$ cat config.mk
export PLATFORM = ihp-sg13g2
export DESIGN_NAME = laser_tx_scheduler
export DESIGN_NICKNAME = d
export VERILOG_FILES = /design/src/rtl/laser_tx_scheduler.sv
export SDC_FILE = /design/constraint.sdc
export NUM_CORES = 1
export LEC_CHECK = 0
export BUFFER_PORTS_ARGS = -buffer_cell sg13g2_buf_2
export CAP_MARGIN = 40
export CORE_MARGIN = 30
export CORE_UTILIZATION = 50
export DETAILED_ROUTE_END_ITERATION = 8
export GPL_TIMING_DRIVEN = 0
export PLACE_DENSITY = 0.87
export SKIP_CTS_REPAIR_TIMING = 1
export SLEW_MARGIN = 20
export SYNTH_ARGS = -nofsm -noshare
export SYNTH_HDL_FRONTEND = slang
export SYNTH_SLANG_ARGS = --single-unit
$ cat constraint.sdc
create_clock -name clock_65mhz -period 1.3 [get_ports clock_65mhz]
set_clock_uncertainty 0.2 [all_clocks]
set_input_delay 0.065 -clock clock_65mhz [delete_from_list [all_inputs] [get_ports clock_65mhz]]
set_output_delay 0.065 -clock clock_65mhz [all_outputs]
set_load 0.005 [all_outputs]
$ cat src/rtl/laser_tx_scheduler.sv
// laser_tx_scheduler
// -----------------------------------------------------------------------------
// Sequences the 5-slot outgoing message block (5 x 16 ASCII bytes) onto the
// laser byte transmitter. A start request snapshots the block and slot mask.
// One framed packet is then sent for each enabled slot, in slot order 0 -> 4:
//   SYNC_BYTE, header {5'b0, slot}, 16 payload bytes (first-typed char first),
//   [checksum byte], then GAP_CYCLES idle clocks.
//
// Optional feature macro: LASER_TX_CHECKSUM_EN
//   defined   : a CSUM byte (XOR of header and 16 payload bytes) follows PAY
//   undefined : no CSUM state and no checksum logic; frames are 18 bytes
//
// Ports:
//   clock_65mhz  in   system clock
//   reset_n      in   asynchronous active-low reset
//   start        in   one-cycle transmit request (ignored while busy)
//   abort        in   level; cancels the run, back to IDLE next cycle
//   slot_mask    in   [4:0] bit i enables slot i, sampled with start
//   messageout   in   [639:0] message block, slot i = bits [128*i+127:128*i]
//   tx_data      out  [7:0] byte to transmitter
//   tx_valid     out  tx_data valid
//   tx_ready     in   transmitter accepts the byte this cycle
//   busy         out  run in progress (SEL .. GAP)
//   done         out  one-cycle pulse when all enabled frames completed
//   cur_slot     out  [2:0] slot currently being framed
//   frames_sent  out  [2:0] frames completed in the current run
//   state_dbg    out  [2:0] FSM state encoding, for observation only
//
// Handshake: a byte transfers on a clock edge where tx_valid & tx_ready is
// high. While tx_valid is high and no transfer has happened, tx_data is held
// stable; tx_valid only drops after a transfer, or on abort/reset. tx_valid
// and tx_data are decoded from registers only, so there is no combinational
// path from tx_ready to either of them.
// -----------------------------------------------------------------------------
module laser_tx_scheduler #(
  parameter logic [7:0] SYNC_BYTE  = 8'h7E,
  parameter int         GAP_CYCLES = 16,
  parameter int         GAP_W      = 8
) (
  input  logic         clock_65mhz,
  input  logic         reset_n,
  input  logic         start,
  input  logic         abort,
  input  logic [4:0]   slot_mask,
  input  logic [639:0] messageout,
  output logic [7:0]   tx_data,
  output logic         tx_valid,
  input  logic         tx_ready,
  output logic         busy,
  output logic         done,
  output logic [2:0]   cur_slot,
  output logic [2:0]   frames_sent,
  output logic [2:0]   state_dbg
);

`ifdef LASER_TX_CHECKSUM_EN
  typedef enum logic [2:0] {
    S_IDLE = 3'd0,
    S_SEL  = 3'd1,
    S_SYNC = 3'd2,
    S_HDR  = 3'd3,
    S_PAY  = 3'd4,
    S_GAP  = 3'd5,
    S_FIN  = 3'd6,
    S_CSUM = 3'd7
  } state_t;
`else
  typedef enum logic [2:0] {
    S_IDLE = 3'd0,
    S_SEL  = 3'd1,
    S_SYNC = 3'd2,
    S_HDR  = 3'd3,
    S_PAY  = 3'd4,
    S_GAP  = 3'd5,
    S_FIN  = 3'd6
  } state_t;
`endif

  localparam logic [GAP_W-1:0] GAP_LAST = GAP_W'(GAP_CYCLES - 1);
  localparam logic [GAP_W-1:0] GAP_ONE  = GAP_W'(1);

  state_t         state_q, state_d;
  logic [639:0]   snap_q, snap_d;
  logic [4:0]     mask_q, mask_d;
  logic [2:0]     slot_q, slot_d;
  logic [2:0]     frames_q, frames_d;
  logic [3:0]     k_q, k_d;
  logic [GAP_W-1:0] gap_q, gap_d;
`ifdef LASER_TX_CHECKSUM_EN
  logic [7:0]     csum_q, csum_d;
`endif

  logic       accept_start;
  logic       xfer;          // byte really leaves this cycle (abort wins)
  logic       frame_last;    // last byte of the frame leaves this cycle
  logic       sel_found;
  logic [2:0] sel_slot;
  logic [9:0] pay_idx;
  logic [7:0] hdr_byte;

  assign accept_start = (state_q == S_IDLE) && start && !abort;
  assign xfer         = tx_valid && tx_ready && !abort;
  assign hdr_byte     = {5'b00000, slot_q};
  // Bit offset of payload byte k of the current slot: 128*slot + 8*k.
  assign pay_idx      = {slot_q, k_q, 3'b000};

`ifdef LASER_TX_CHECKSUM_EN
  assign frame_last = xfer && (state_q == S_CSUM);
`else
  assign frame_last = xfer && (state_q == S_PAY) && (k_q == 4'd0);
`endif

  // Lowest enabled slot that has not been sent yet.
  always_comb begin
    sel_found = 1'b0;
    sel_slot  = 3'd0;
    for (int i = 4; i >= 0; i--) begin
      if (mask_q[i]) begin
        sel_found = 1'b1;
        sel_slot  = 3'(i);
      end
    end
  end

  // ---------------------------------------------------------------------------
  // FSM: state register
  // ---------------------------------------------------------------------------
  always_ff @(posedge clock_65mhz or negedge reset_n) begin
    if (!reset_n) begin
      state_q <= S_IDLE;
    end else begin
      state_q <= state_d;
    end
  end

  // ---------------------------------------------------------------------------
  // FSM: next-state logic
  // ---------------------------------------------------------------------------
  always_comb begin
    state_d = state_q;
    if ((state_q != S_IDLE) && abort) begin
      state_d = S_IDLE;
    end else begin
      case (state_q)
        S_IDLE: if (accept_start) state_d = S_SEL;
        S_SEL:  state_d = sel_found ? S_SYNC : S_FIN;
        S_SYNC: if (xfer) state_d = S_HDR;
        S_HDR:  if (xfer) state_d = S_PAY;
`ifdef LASER_TX_CHECKSUM_EN
        S_PAY:  if (xfer && (k_q == 4'd0)) state_d = S_CSUM;
        S_CSUM: if (xfer) state_d = S_GAP;
`else
        S_PAY:  if (xfer && (k_q == 4'd0)) state_d = S_GAP;
`endif
        S_GAP:  if (gap_q == GAP_LAST) state_d = S_SEL;
        S_FIN:  state_d = S_IDLE;
        default: state_d = S_IDLE;
      endcase
    end
  end

  // ---------------------------------------------------------------------------
  // FSM: outputs (decoded from registers only)
  // ---------------------------------------------------------------------------
  always_comb begin
    tx_valid = 1'b0;
    tx_data  = 8'h00;
    busy     = (state_q != S_IDLE) && (state_q != S_FIN);
    done     = (state_q == S_FIN);
    case (state_q)
      S_SYNC: begin
        tx_valid = 1'b1;
        tx_data  = SYNC_BYTE;
      end
      S_HDR: begin
        tx_valid = 1'b1;
        tx_data  = hdr_byte;
      end
      S_PAY: begin
        tx_valid = 1'b1;
        tx_data  = snap_q[pay_idx +: 8];
      end
`ifdef LASER_TX_CHECKSUM_EN
      S_CSUM: begin
        tx_valid = 1'b1;
        tx_data  = csum_q;
      end
`endif
      default: begin
        tx_valid = 1'b0;
        tx_data  = 8'h00;
      end
    endcase
  end

  assign cur_slot    = slot_q;
  assign frames_sent = frames_q;
  assign state_dbg   = state_q;

  // ---------------------------------------------------------------------------
  // Datapath next-state
  // ---------------------------------------------------------------------------
  always_comb begin
    snap_d   = snap_q;
    mask_d   = mask_q;
    slot_d   = slot_q;
    frames_d = frames_q;
    k_d      = k_q;
    gap_d    = gap_q;
`ifdef LASER_TX_CHECKSUM_EN
    csum_d   = csum_q;
`endif

    // Snapshot taken only in the accepting cycle; later edits to the live
    // message block cannot leak into a run in progress.
    if (accept_start) begin
      snap_d   = messageout;
      mask_d   = slot_mask;
      frames_d = 3'd0;
    end

    if ((state_q == S_SEL) && sel_found) begin
      slot_d = sel_slot;
    end

    if ((state_q == S_HDR) && xfer) begin
      k_d = 4'd15;
`ifdef LASER_TX_CHECKSUM_EN
      csum_d = hdr_byte;
`endif
    end

    if ((state_q == S_PAY) && xfer) begin
      k_d = k_q - 4'd1;
`ifdef LASER_TX_CHECKSUM_EN
      csum_d = csum_q ^ tx_data;
`endif
    end

    if (frame_last) begin
      mask_d   = mask_q & ~(5'b00001 << slot_q);
      frames_d = frames_q + 3'd1;
      gap_d    = '0;
    end

    if (state_q == S_GAP) begin
      gap_d = gap_q + GAP_ONE;
    end
  end

  always_ff @(posedge clock_65mhz or negedge reset_n) begin
    if (!reset_n) begin
      snap_q   <= '0;
      mask_q   <= '0;
      slot_q   <= '0;
      frames_q <= '0;
      k_q      <= '0;
      gap_q    <= '0;
`ifdef LASER_TX_CHECKSUM_EN
      csum_q   <= '0;
`endif
    end else begin
      snap_q   <= snap_d;
      mask_q   <= mask_d;
      slot_q   <= slot_d;
      frames_q <= frames_d;
      k_q      <= k_d;
      gap_q    <= gap_d;
`ifdef LASER_TX_CHECKSUM_EN
      csum_q   <= csum_d;
`endif
    end
  end

endmodule

# Word-level counts from Yosys, hierarchy flattened

Index checks and enable logic that the tools add are counted.

Register bits after elaboration: 666
Input bits: 650

Add/subtract/negate cells: 3
Eq/ne operators: 13
Shifts and indexed selects: 2
Muxes and demuxes: 28
Bitwise gates (word level): 2
Reduce and logical (&&, ||, !) cells: 20

Operators by type and width:

| kind                  | count |
|---|---|
| $shiftx A640 B11 Y8   | 1 |
| $mux W3               | 14 |
| $pmux W8 S3           | 1 |
| $pmux W3 S6           | 1 |
| $mux W8               | 2 |
| $ne A3 B3 Y1 const B  | 4 |
| $logic_and A1 B1 Y1   | 11 |
| $mux W5               | 2 |
| $eq A3 B3 Y1 const B  | 3 |
| $add A8 B1 Y8 const B | 1 |
| $eq A8 B4 Y1 const B  | 1 |
| $mux W4               | 2 |
| $eq A3 B2 Y1 const B  | 2 |
| $mux W1               | 6 |
| $reduce_bool A2 Y1    | 3 |
| $and A5 B5 Y5         | 1 |
| $not A5 Y5            | 1 |
| $reduce_and A5 Y1     | 1 |
| $shl A1 B3 Y5 const A | 1 |
| $logic_not A4 Y1      | 1 |
| $sub A4 B1 Y4 const B | 1 |
| $add A3 B1 Y3 const B | 1 |
| $eq A3 B1 Y1 const B  | 1 |
| $logic_not A3 Y1      | 1 |
| other kinds (5)       | 5 |

# Longest topological paths before layout

Gate-level depths: netlist of the first run.

Word-level depth: 9
Mapped depth: 10
Mapped depth without buffers: 6

# Worst setup path before layout of the first run

OpenSTA, ideal clock, no wires.

Path type: register to output
Start point: reg k_q[2]
End point: out tx_data[3]
Arrival: 1.161 ns
Required time: 1.035 ns
Setup slack: -0.126 ns
Stages on the path, launching flop included: 9
Path buffers: 4
Path through: dfrbpq_1 -> buf_8 -> buf_8 -> buf_8 -> buf_2 -> mux4_1 -> a22oi_1 -> a21oi_1 -> or4_1

Word-level cells in the longest chain between the ends: 2

RTL lines:

| element                | line | source |
|---|---|---|
| from (decl)            | 87   | `logic [3:0] k_q, k_d;` |
| from (signal assigned) | 267  | `k_q <= k_d;` |
| $shiftx A640 B11 Y8    | 181  | `tx_data = snap_q[pay_idx +: 8];` |
| $pmux W8 S3            | 170  | `case (state_q)` |
| to (decl)              | 46   | `output logic [7:0] tx_data,` |

Every way passes these cells.

# Final worst setup path of the first run

Start point: reg k_q[3]
End point: out tx_data[6]

The elaborated chain is that of the path after synthesis.

==> impl_metrics.csv, run 1 <==
group,metric,value,unit
sta,worst_slack,-1.44,ns
logic_synthesis,postSynthCellCount,2084,
setup_path,critical_path.slowest_cell,"a221oi_1",
sta,fin_tns_setup,-381.24,ns
layout,layout-drive-gt1-share,28.4,%
logic_synthesis,ys_types,35,
logic_synthesis,postSynthAreaPerCell,27.5,um2
floorplan,die_width,399,um
route,remaining_drc_errors,0,
setup_path,timing.critical_path.arrival,2.47,ns
logic_synthesis,postSynthNetCount,2734,
power_and_ir_drop,vdd.ir_drop.worst,0.0178,V
route,drt-initial-drc-count,3909,
floorplan,die-height,399,um
route,vias,30400,
route,via_per_inst,7.98,
logic_synthesis,postSynthRegisterBits,666,
setup_path,critical_path_peak_fanout,8,
run_status,outcome,"complete, but fails checks",
placed_design,pre_cts_slack,-2.91,ns
power_and_ir_drop,leakage,2890,nW
setup_path,cp-end-kind,"primary output",
sta,number_of_hold_violations_in_the_final_report,329,
route,wirelength_routed,256000,um
setup_path,rrSetupSlack,-0.82,ns
logic_synthesis,synthesis.area,57300,um2
sta,final_hold_slack,-0.299,ns
logic_synthesis,synth.top_cells.by_area,"dfrbpq_1, mux2_1, mux4_1, buf_8, buf_4",
worst_hold_path,hold_start,"messageout[209]",
setup_path,critical_path_required,1.03,ns
setup_path,crit_type,"reg -> out",
logic_synthesis,synth_sequential_area_ratio,56.9,%
placed_design,dp_hpwl,178000,um
setup_path,critical_path.n_buffers_inverters,6,
logic_synthesis,post_synth_most_frequent_cells,"mux2_1, dfrbpq_1, mux4_1",
setup_path,stage_delay_of_the_slowest_cell_on_the_critical_path,0.32,ns
sta,final.period_utilization,211,%
worst_hold_path,hp-class,"in -> reg",
floorplan,initial_utilization,50.4,%
floorplan,core-area,114000,um2
global_route,grt_pass1_wl,280000,um
floorplan,core.rowCount,89,
power_and_ir_drop,power-per-cell-area,1150,nW/um2
logic_synthesis,synth_largest_type_area_fraction,56.9,%
sta,max_clock_freq,365,MHz
cts,clk-insertion-delay-late,0.36,ns
layout,relative_area_change_from_synthesis_to_final_layout,47.4,%
route,ant_nets,0,
sta,relSlewSlack,81.3,%
placed_design,placedCellCount,3002,
layout,final_cell_count_no_fill,3809,
sta,period_minus_slack,2.74,ns
cts,cts_h_tree_depth,4,
cts,max-clock-path-buffers,3,
global_route,antenna_violations_before_repair,0,
cts,tritoncts_clock_tree,"done",
placed_design,count_of_buffers_from_port_buffering,668,
setup_path,timing.critical_path.mode_cell,"buf_8",
route,routedWlPerCell,67.2,um
floorplan,tapcell.inserted,0,
global_route,first_global_vias,24800,
sta,worst_slew_pin_slew,0.470,ns
placed_design,routabilityCongestion,0.632,
cts,path_clk_slew,0.03,ns
logic_synthesis,synth.yosys.warnings,1,
floorplan,floorplan.die_area,159000,um2
logic_synthesis,synth-main-ff-cell,"dfrbpq_1",
global_route,grt_start_max_net_pins,17,
setup_path,regToRegStartpoint,"state_dbg[0]$_DFFE_PN0P_",
logic_synthesis,yosysMostFrequentCell,"mux2_1",
setup_path,cp_cell_sequence,"buf_4 -> buf_8 -> buf_8 -> buf_4 -> buf_8 -> mux4_1 -> nand2b_1 -> o21ai_1 -> a221oi_1 -> nand2b_1 -> o21ai_1 -> buf_2",
sta,rsz_0062_raised_after_global_routing,"yes",
logic_synthesis,yosys.area.top_type,"dfrbpq_1",
floorplan,io-pin-count,670,
global_route,globalRouteOverflowTotal,0,
sta,final-max-slew-violation-count,0,
cts,cts.root.buffer_cell,"buf_16",
run,cap_violations,0,
global_route,grtUsageTotal,17.2,%
sta,max_fanout_violation_count,1,
route,drt-pass1-iter-count,5,
layout,final_nets,4446,
sta,final_count_of_negative_setup_slack_endpoints,879,
cts,cts_inserted_buffers,101,
setup_path,worst_setup_path_start_kind,"flip-flop",
setup_path,cp-startpoint,"k_q[3]$_DFFE_PN0P_",
run_status,violated_checks,"hold timing, fanout limit, setup timing",
setup_path,critical_path.top_delay_family,"buffers and inverters",
cts,cts.sinks,666,
[cell usage in the layout (no fill, tap or decap), drive strengths merged, types with 12 or more instances in the layout]
master,n
a21oi,38
a221oi,15
a22oi,25
buf,1258
dfrbpq,666
dlygate4sd3,636
mux2,682
mux4,146
nand2,56
nand2b,37
nand3,40
nand4,12
nor2,47
nor2b,16
nor3,20
o21ai,53
[path summary, 6_finish.rpt]
kind	end	cells past startpoint
setup / recovery	tx_data[6]	12
hold / removal	snap_q[209]$_DFFE_PN0P_	2
setup reg to reg	snap_q[439]$_DFFE_PN0P_	11
hold reg to reg	frames_sent[2]$_DFFE_PN0P_	1
max in group asynchronous	snap_q[199]$_DFFE_PN0P_	7
min in group asynchronous	snap_q[83]$_DFFE_PN0P_	3
[stage by stage]
| stage | total power, mW | cell area, um2 | util [%] | hold slack, ns |
|---|---|---|---|---|
| 2_1_floorplan | 60.4 | 57600 | - | -0.0394 |
| 3_3_place_gp | 69.3 | 63700 | 56.0 | 0.0258 |
| 3_5_place_dp | 71.0 | 65600 | 57.7 | 0.0392 |
| 4_1_cts | 90.3 | 70700 | 62.2 | -0.371 |
| 5_1_grt | 98.4 | 84500 | 74.3 | -0.402 |
| 6_report | 97.1 | 84500 | 74.3 | -0.299 |
[layout make-up]
class | instances | area [um2]
Clock buffer | 114 | 5170
Inverter | 10 | 61.7
Antenna cell | 2 | 10.9
Multi-Input combinational cell | 1237 | 21900
Timing Repair Buffer | 1611 | 21100
Fill cell | 3752 | 29200
Buffer | 169 | 3610
Sequential cell | 666 | 32600
[per-layer routing]
metal   part of all wire (%)  global-route usage, %  vias up  wire length [um]
Metal1                     -                      -    11900                 -
Metal2                    46                   39.0    15500            117000
Metal3                    41                   28.0     2805            105000
Metal4                    13                   2.60      153             32300
Metal5                  0.86                  0.324        -              2200
[registers in the layout, indices dropped and copies added (netlist names)]
register / flops
cur_slot: 3
frames_sent: 3
gap_q: 8
k_q: 4
mask_q: 5
snap_q: 640
state_dbg: 3
[cells by family after synthesis]
kind of cell              count (synthesis)  share of synthesized area, %
and+or+nand+nor                         270                          4.22
buffers and inverters                   181                          5.05
DFF                                     666                          56.9
muxes                                   828                          31.3
xor gates and xnor gates                  5                         0.127
AOI/OAI and AO/OA                       134                          2.36
[report_power, final]
group          total (mW)  switching, mW  internal [mW]
Combinational        30.5           13.8           16.7
Clock                19.9           7.13           12.7
Sequential           46.7           5.04           41.6
Note: power is estimated with default switching activity, not from simulation.
==> run 2: changes to the inputs <==
--- a/config.mk
+++ b/config.mk
@@ -5,13 +5,15 @@
 export SDC_FILE = /design/constraint.sdc
 export NUM_CORES = 1
 export LEC_CHECK = 0
+export ABC_AREA = 1
 export BUFFER_PORTS_ARGS = -buffer_cell sg13g2_buf_2
 export CAP_MARGIN = 40
 export CORE_MARGIN = 30
-export CORE_UTILIZATION = 50
+export CORE_UTILIZATION = 61
 export DETAILED_ROUTE_END_ITERATION = 8
 export GPL_TIMING_DRIVEN = 0
-export PLACE_DENSITY = 0.87
+export HOLD_SLACK_MARGIN = 0.1
+export PLACE_DENSITY = 0.95
 export SKIP_CTS_REPAIR_TIMING = 1
 export SLEW_MARGIN = 20
 export SYNTH_ARGS = -nofsm -noshare
==> constraint.sdc (replaced) <==
create_clock -name clock_65mhz -period 3.3 [get_ports clock_65mhz]
set_clock_uncertainty 0.2 [all_clocks]
set_input_delay 0.165 -clock clock_65mhz [delete_from_list [all_inputs] [get_ports clock_65mhz]]
set_output_delay 0.165 -clock clock_65mhz [all_outputs]
set_load 0.005 [all_outputs]
==> run 2 against run 1 <==
Against the previous run: the flow finishes with violations (fanout limit, setup timing); non-clock buffer count rose by 91; synthesized cell count up 53%; die area is 11% lower; total power down 59%; hold slack improved by 0.39 ns; synthesized area grew 6.0%; register-to-register slack better by 0.85 ns; critical path depth grew 7; setup slack better by 1.3 ns; clock power decreased by 60%; first-iteration DRC count rose by 82%; largest cell class unchanged; largest power group unchanged.
==> impl_metrics.csv, run 2 <==
group,metric,value,unit
cts,cts.sinks,666,
route,route.metal3.wl,116000,um
floorplan,core.rowCount,83,
sta,final.period_utilization,103,%
setup_path,worst_setup_path_start_kind,"flip-flop",
logic_synthesis,synth_comb_area_leader,"simple AND/OR/NAND/NOR gates",
logic_synthesis,synth.area.mux_share,15.2,%
logic_synthesis,postSynthRegisterBits,666,
floorplan,floorplan.die_area,141000,um2
logic_synthesis,synth.yosys.warnings,1,
global_route,globalRouteOverflowTotal,0,
logic_synthesis,synth_compound_area_share,6.43,%
global_route,first_global_vias,31600,
floorplan,io-pin-count,670,
run,cap_violations,0,
setup_path,critical_path.slowest_cell,"buf_1",
sta,final_count_of_negative_setup_slack_endpoints,4,
cts,max-clock-path-buffers,3,
floorplan,die_width,375,um
setup_path,rrSetupSlack,0.03,ns
worst_hold_path,hp-class,"reg -> reg",
power_and_ir_drop,vdd.ir_drop.worst,0.0100,V
cts,tritoncts_clock_tree,"done",
sta,max_clock_freq,295,MHz
global_route,grtUsageTotal,22.6,%
cts,clk-insertion-delay-late,0.35,ns
setup_path,timing.critical_path.mode_cell,"nand2_1",
worst_hold_path,hold-path-endpoint,"snap_q[567]$_DFFE_PN0P_",
sta,final-max-slew-violation-count,0,
cts,cts_inserted_buffers,101,
logic_synthesis,synthesis.area,60700,um2
sta,worst_slack,-0.0907,ns
logic_synthesis,postSynthCellCount,3195,
global_route,antenna_violations_before_repair,3,
route,metal4_routed_wirelength,76700,um
sta,worst_slew_pin_slew,0.711,ns
logic_synthesis,synth_sequential_area_ratio,53.7,%
power_and_ir_drop,power-per-cell-area,462,nW/um2
floorplan,core-area,98800,um2
logic_synthesis,postSynthNetCount,3845,
setup_path,regToRegStartpoint,"k_q[0]$_DFFE_PN0P_",
floorplan,initial_utilization,61.5,%
logic_synthesis,postSynthAreaPerCell,19.0,um2
logic_synthesis,post_synth_most_frequent_cells,"dfrbpq_1, mux2_1, nand2b_1",
route,remaining_drc_errors,0,
route,wirelength_routed,319000,um
layout,layout_commonest_cell,"buf_2",
route,vias,41400,
layout,relative_area_change_from_synthesis_to_final_layout,40.3,%
run_status,outcome,"complete, but fails checks",
worst_hold_path,hold_path_depth,2,
logic_synthesis,ys_types,35,
layout,final_nets,5595,
layout,most_used_cells_in_the_layout_excluding_fill_and_tap_cells,"buf_2, dfrbpq_1, dlygate4sd3_1, mux2_1, nand2b_1",
cts,cts_h_tree_depth,4,
setup_path,timing.rr.end,"state_dbg[2]$_DFFE_PN0P_",
setup_path,cp_cell_sequence,"buf_16 -> inv_4 -> buf_16 -> buf_16 -> buf_2 -> buf_8 -> buf_1 -> nand2b_1 -> nand2_1 -> nand3_1 -> nand3_1 -> a21oi_1 -> nor2_1 -> nand2_1 -> nand2_1 -> nand2_1 -> nand2_1 -> nand2_1 -> buf_2",
logic_synthesis,yosys.area.top_type,"dfrbpq_1",
route,drt-initial-drc-count,7125,
sta,period_minus_slack,3.39,ns
placed_design,dp_hpwl,202000,um
placed_design,routabilityCongestion,0.629,
layout,largest_register_ff_count,640,
floorplan,tapcell.inserted,0,
worst_hold_path,hold_start,"snap_q[567]$_DFFE_PN0P_",
layout,layout-drive-gt1-share,22.3,%
global_route,grt_pass1_wl,332000,um
sta,relSlewSlack,71.6,%
setup_path,stage_delay_of_the_slowest_cell_on_the_critical_path,0.28,ns
placed_design,detailed_place.area,69100,um2
floorplan,die-height,375,um
logic_synthesis,yosysMostFrequentCell,"dfrbpq_1",
logic_synthesis,synth_xor_area_share,0.0239,%
setup_path,critical_path_required,2.93,ns
logic_synthesis,synth.top_cells.by_area,"dfrbpq_1, mux2_1, nand2b_1, nand3_1, a21oi_1",
route,wirelength_metal2,115000,um
route,via_per_inst,8.35,
setup_path,reg2regPathDepth,15,
layout,post-route-cell-area,85200,um2
sta,fin_tns_setup,-0.196,ns
route,ant_nets,0,
logic_synthesis,synth-main-ff-cell,"dfrbpq_1",
layout,largest-register,"snap_q",
setup_path,critical_path_peak_fanout,8,
cts,cts.root.buffer_cell,"buf_16",
placed_design,count_of_buffers_from_port_buffering,669,
global_route,grt_start_max_net_pins,17,
setup_path,timing.critical_path.arrival,3.03,ns
sta,max_fanout_violation_count,1,
power_and_ir_drop,leakage,1900,nW
layout,reg_top3,"snap_q: 640 flops, gap_q: 8 flops, mask_q: 5 flops",
run_status,violated_checks,"fanout limit, setup timing",
placed_design,pre_cts_slack,-0.361,ns
setup_path,cp-end-kind,"primary output",
sta,number_of_hold_violations_in_the_final_report,0,
logic_synthesis,yosys.area_share.simple,16.7,%
setup_path,crit_type,"reg -> out",
route,drt-pass1-iter-count,9,
route,routedWlPerCell,64.4,um
logic_synthesis,synth_largest_type_area_fraction,53.7,%
cts,path_clk_slew,0.03,ns
==> run 2: where the power goes <==
group	switching, mW	internal, mW
Clock	3.00	5.02
Sequential	1.98	16.3
Combinational	7.65	5.41
==> run 2: worst max path at each step <==
stage	startpoint	to	slack, ns	cells past startpoint
finish	k_q[2]$_DFFE_PN0P_	tx_data[6]	-0.09	19
global route	k_q[2]$_DFFE_PN0P_	tx_data[6]	-0.16	19
CTS	k_q[2]$_DFFE_PN0P_	tx_data[4]	-0.87	19
detailed placement	k_q[2]$_DFFE_PN0P_	tx_data[6]	-0.36	18
global placement	reset_n	snap_q[98]$_DFFE_PN0P_	-5.30	1
floorplan	k_q[2]$_DFFE_PN0P_	tx_data[2]	1.72	14
==> run 2: area by class of cell <==
cell class,count,area (um2)
multi-input combinational,2132,23300
fill,2528,13600
clock buffer,114,5170
timing repair buffer,1647,19300
inverter,173,1030
buffer,224,3760
antenna,4,21.8
sequential,666,32600
==> run 2: per-layer routing <==
metal / part of all wire [%] / global-route usage [%] / up-vias
Metal2: 36 / 45.1 / 19000
Metal1: - / - / 14800
Metal3: 36 / 35.4 / 6333
Metal5: 3.3 / 1.67 / -
Metal4: 24 / 10.2 / 1236
==> run 2: per-stage QoR <==
| step | total power, mW | instances | hold slack (ns) | utilization (%) |
|---|---|---|---|---|
| after global placement | 27.4 | 3864 | 0.0715 | 67.6 |
| after detailed placement | 28.2 | 4187 | 0.0825 | 70.0 |
| after global routing | 39.4 | 4958 | 0.106 | 86.2 |
| after CTS | 36.0 | 4301 | -0.283 | 75.2 |
| final | 39.3 | 4960 | 0.0954 | 86.2 |
| after floorplan | 23.7 | 3195 | 0.0620 | - |
==> run 2: cells by family after synthesis <==
| family | count (synthesis) |
|---|---|
| DFF | 666 |
| AOI/OAI and AO/OA | 421 |
| muxes | 508 |
| and+or+nand+nor | 1202 |
| xor gates and xnor gates | 1 |
| buffers and inverters | 397 |
==> run 2: worst max-delay path, delay by kind of cell (launching register included) <==
| kind | cells | cell delay [ns] |
|---|---|---|
| AND/OR/NAND/NOR | 10 | 1.21 |
| flip-flops | 1 | 0.23 |
| AO/OA/AOI/OAI | 1 | 0.15 |
| buffers and inverters | 8 | 1.07 |
==> run 3: changes to the inputs <==
--- a/config.mk
+++ b/config.mk
@@ -14,6 +14,8 @@
 export GPL_TIMING_DRIVEN = 0
 export HOLD_SLACK_MARGIN = 0.1
 export PLACE_DENSITY = 0.95
+export REMOVE_ABC_BUFFERS = 1
+export SETUP_SLACK_MARGIN = 0.05
 export SKIP_CTS_REPAIR_TIMING = 1
 export SLEW_MARGIN = 20
 export SYNTH_ARGS = -nofsm -noshare
==> run 3 against run 2 <==
Against the previous run: the run ends with fanout limit unresolved; hold slack worse by 0.0061 ns; non-clock buffer count is 94 lower; critical path depth is 2 lower; largest cell class unchanged.
==> impl_metrics.csv, run 3 (synthesized netlist as in run 2, its figures left out) <==
group,metric,value,unit
layout,largest-register,"snap_q",
route,drt-initial-drc-count,5302,
route,routedWlPerCell,51.2,um
setup_path,critical_path_peak_fanout,8,
route,metal4_routed_wirelength,47500,um
cts,clk-insertion-delay-late,0.35,ns
layout,most_used_cells_in_the_layout_excluding_fill_and_tap_cells,"buf_2, dfrbpq_1, dlygate4sd3_1, mux2_1, buf_1",
worst_hold_path,hp-class,"reg -> reg",
cts,tritoncts_clock_tree,"done",
floorplan,die-height,375,um
placed_design,routabilityCongestion,0.628,
layout,layout_commonest_cell,"buf_2",
setup_path,worst_setup_path_start_kind,"flip-flop",
power_and_ir_drop,vdd.ir_drop.worst,0.0137,V
layout,reg_top3,"snap_q: 640 flops, gap_q: 8 flops, mask_q: 5 flops",
sta,period_minus_slack,3.18,ns
sta,relSlewSlack,78.9,%
run_status,outcome,"complete, but fails checks",
sta,max_clock_freq,314,MHz
power_and_ir_drop,leakage,2040,nW
cts,cts_inserted_buffers,101,
global_route,grt_start_max_net_pins,17,
placed_design,count_of_buffers_from_port_buffering,669,
floorplan,io-pin-count,670,
floorplan,core-area,98800,um2
global_route,grtUsageTotal,16.0,%
sta,worst_slack,0.119,ns
global_route,first_global_vias,28900,
cts,cts_h_tree_depth,4,
layout,layout-drive-gt1-share,18.8,%
route,vias,37800,
placed_design,dp_hpwl,139000,um
power_and_ir_drop,power-per-cell-area,449,nW/um2
cts,max-clock-path-buffers,3,
route,via_per_inst,7.78,
sta,final_count_of_negative_setup_slack_endpoints,0,
layout,final_cell_count_no_fill,4863,
setup_path,timing.critical_path.arrival,2.82,ns
setup_path,crit_type,"reg -> out",
floorplan,initial_utilization,61.5,%
sta,worst_slew_pin_slew,0.530,ns
run_status,violated_checks,"fanout limit",
sta,max_fanout_violation_count,1,
global_route,globalRouteOverflowTotal,0,
placed_design,placedCellCount,4099,
floorplan,core.rowCount,83,
layout,largest_register_ff_count,640,
placed_design,pre_cts_slack,-0.572,ns
sta,number_of_hold_violations_in_the_final_report,0,
setup_path,cp-end-kind,"primary output",
route,wirelength_metal2,108000,um
cts,cts.sinks,666,
route,remaining_drc_errors,0,
layout,fin_util,83.4,%
run,cap_violations,0,
global_route,antenna_violations_before_repair,1,
floorplan,tapcell.inserted,0,
route,ant_nets,0,
sta,rsz_0062_raised_after_global_routing,"yes",
route,wirelength_routed,249000,um
layout,final_nets,5501,
cts,path_clk_slew,0.03,ns
route,drt-pass1-iter-count,5,
power_and_ir_drop,design_power_total,37.0,mW
sta,final.period_utilization,96.4,%
global_route,grt_pass1_wl,253000,um
cts,cts.root.buffer_cell,"buf_16",
route,route.metal3.wl,91300,um
layout,relative_area_change_from_synthesis_to_final_layout,35.8,%
setup_path,critical_path_required,2.93,ns
floorplan,floorplan.die_area,141000,um2
floorplan,die_width,375,um
sta,final-max-slew-violation-count,0,
## run 3: critical path: stages, from the launching register on
cell      delay [ns]
dfrbpq_1        0.23
buf_2           0.18
buf_2           0.17
buf_2           0.16
nand2_2         0.11
buf_2           0.19
inv_4           0.13
buf_2           0.21
nand2_1         0.12
o21ai_1         0.17
a21oi_1         0.10
nand2_1         0.07
nor2b_1         0.17
nor2_2          0.08
nand3_1         0.10
nand2_1         0.09
a21oi_2         0.07
buf_2           0.11
## run 3: path summary, 6_finish.rpt
kind,start,end,slack (ns),cells after the start
setup reg to reg,state_dbg[2]$_DFFE_PN0P_,snap_q[462]$_DFFE_PN0P_,0.87,8
setup / recovery,k_q[0]$_DFFE_PN0P_,tx_data[7],0.12,17
min in group asynchronous,reset_n,snap_q[489]$_DFFE_PN0P_,0.58,4
max in group asynchronous,reset_n,snap_q[20]$_DFFE_PN0P_,1.19,7
hold reg to reg,snap_q[371]$_DFFE_PN0P_,snap_q[371]$_DFFE_PN0P_,0.09,2
hold / removal,snap_q[371]$_DFFE_PN0P_,snap_q[371]$_DFFE_PN0P_,0.09,2
## run 3: routing by layer
metal	global-route usage, %	vias up	share of wire (%)
Metal3	24.6	4949	37
Metal2	38.3	18000	43
Metal5	0.0860	-	0.75
Metal4	2.76	248	19
Metal1	-	14600	-
## run 3: cell type report
cell class	count	area [um2]
clock buffer	114	5170
timing repair buffer	1777	20300
multi-input combinational	2132	23300
sequential	666	32600
antenna	1	5.44
fill	2514	16400
inverter	173	1030
## run 3: through the flow
stage / hold WS, ns / TNS, ns / cell area [um2]
final: 0.0893 / 0 / 82400
after global routing: 0.103 / -0.179 / 82400
after CTS: -0.271 / -5.35 / 71500
after detailed placement: 0.0825 / -1.90 / 66400
after global placement: 0.0700 / - / 63000
after floorplan: 0.0620 / -8309.81 / 57000
## run 3: power breakdown
part	switching (mW)	total, mW	internal (mW)
Clock	2.93	7.95	5.02
Combinational	6.07	10.9	4.80
Sequential	1.91	18.2	16.3
Total	10.9	37.0	26.1
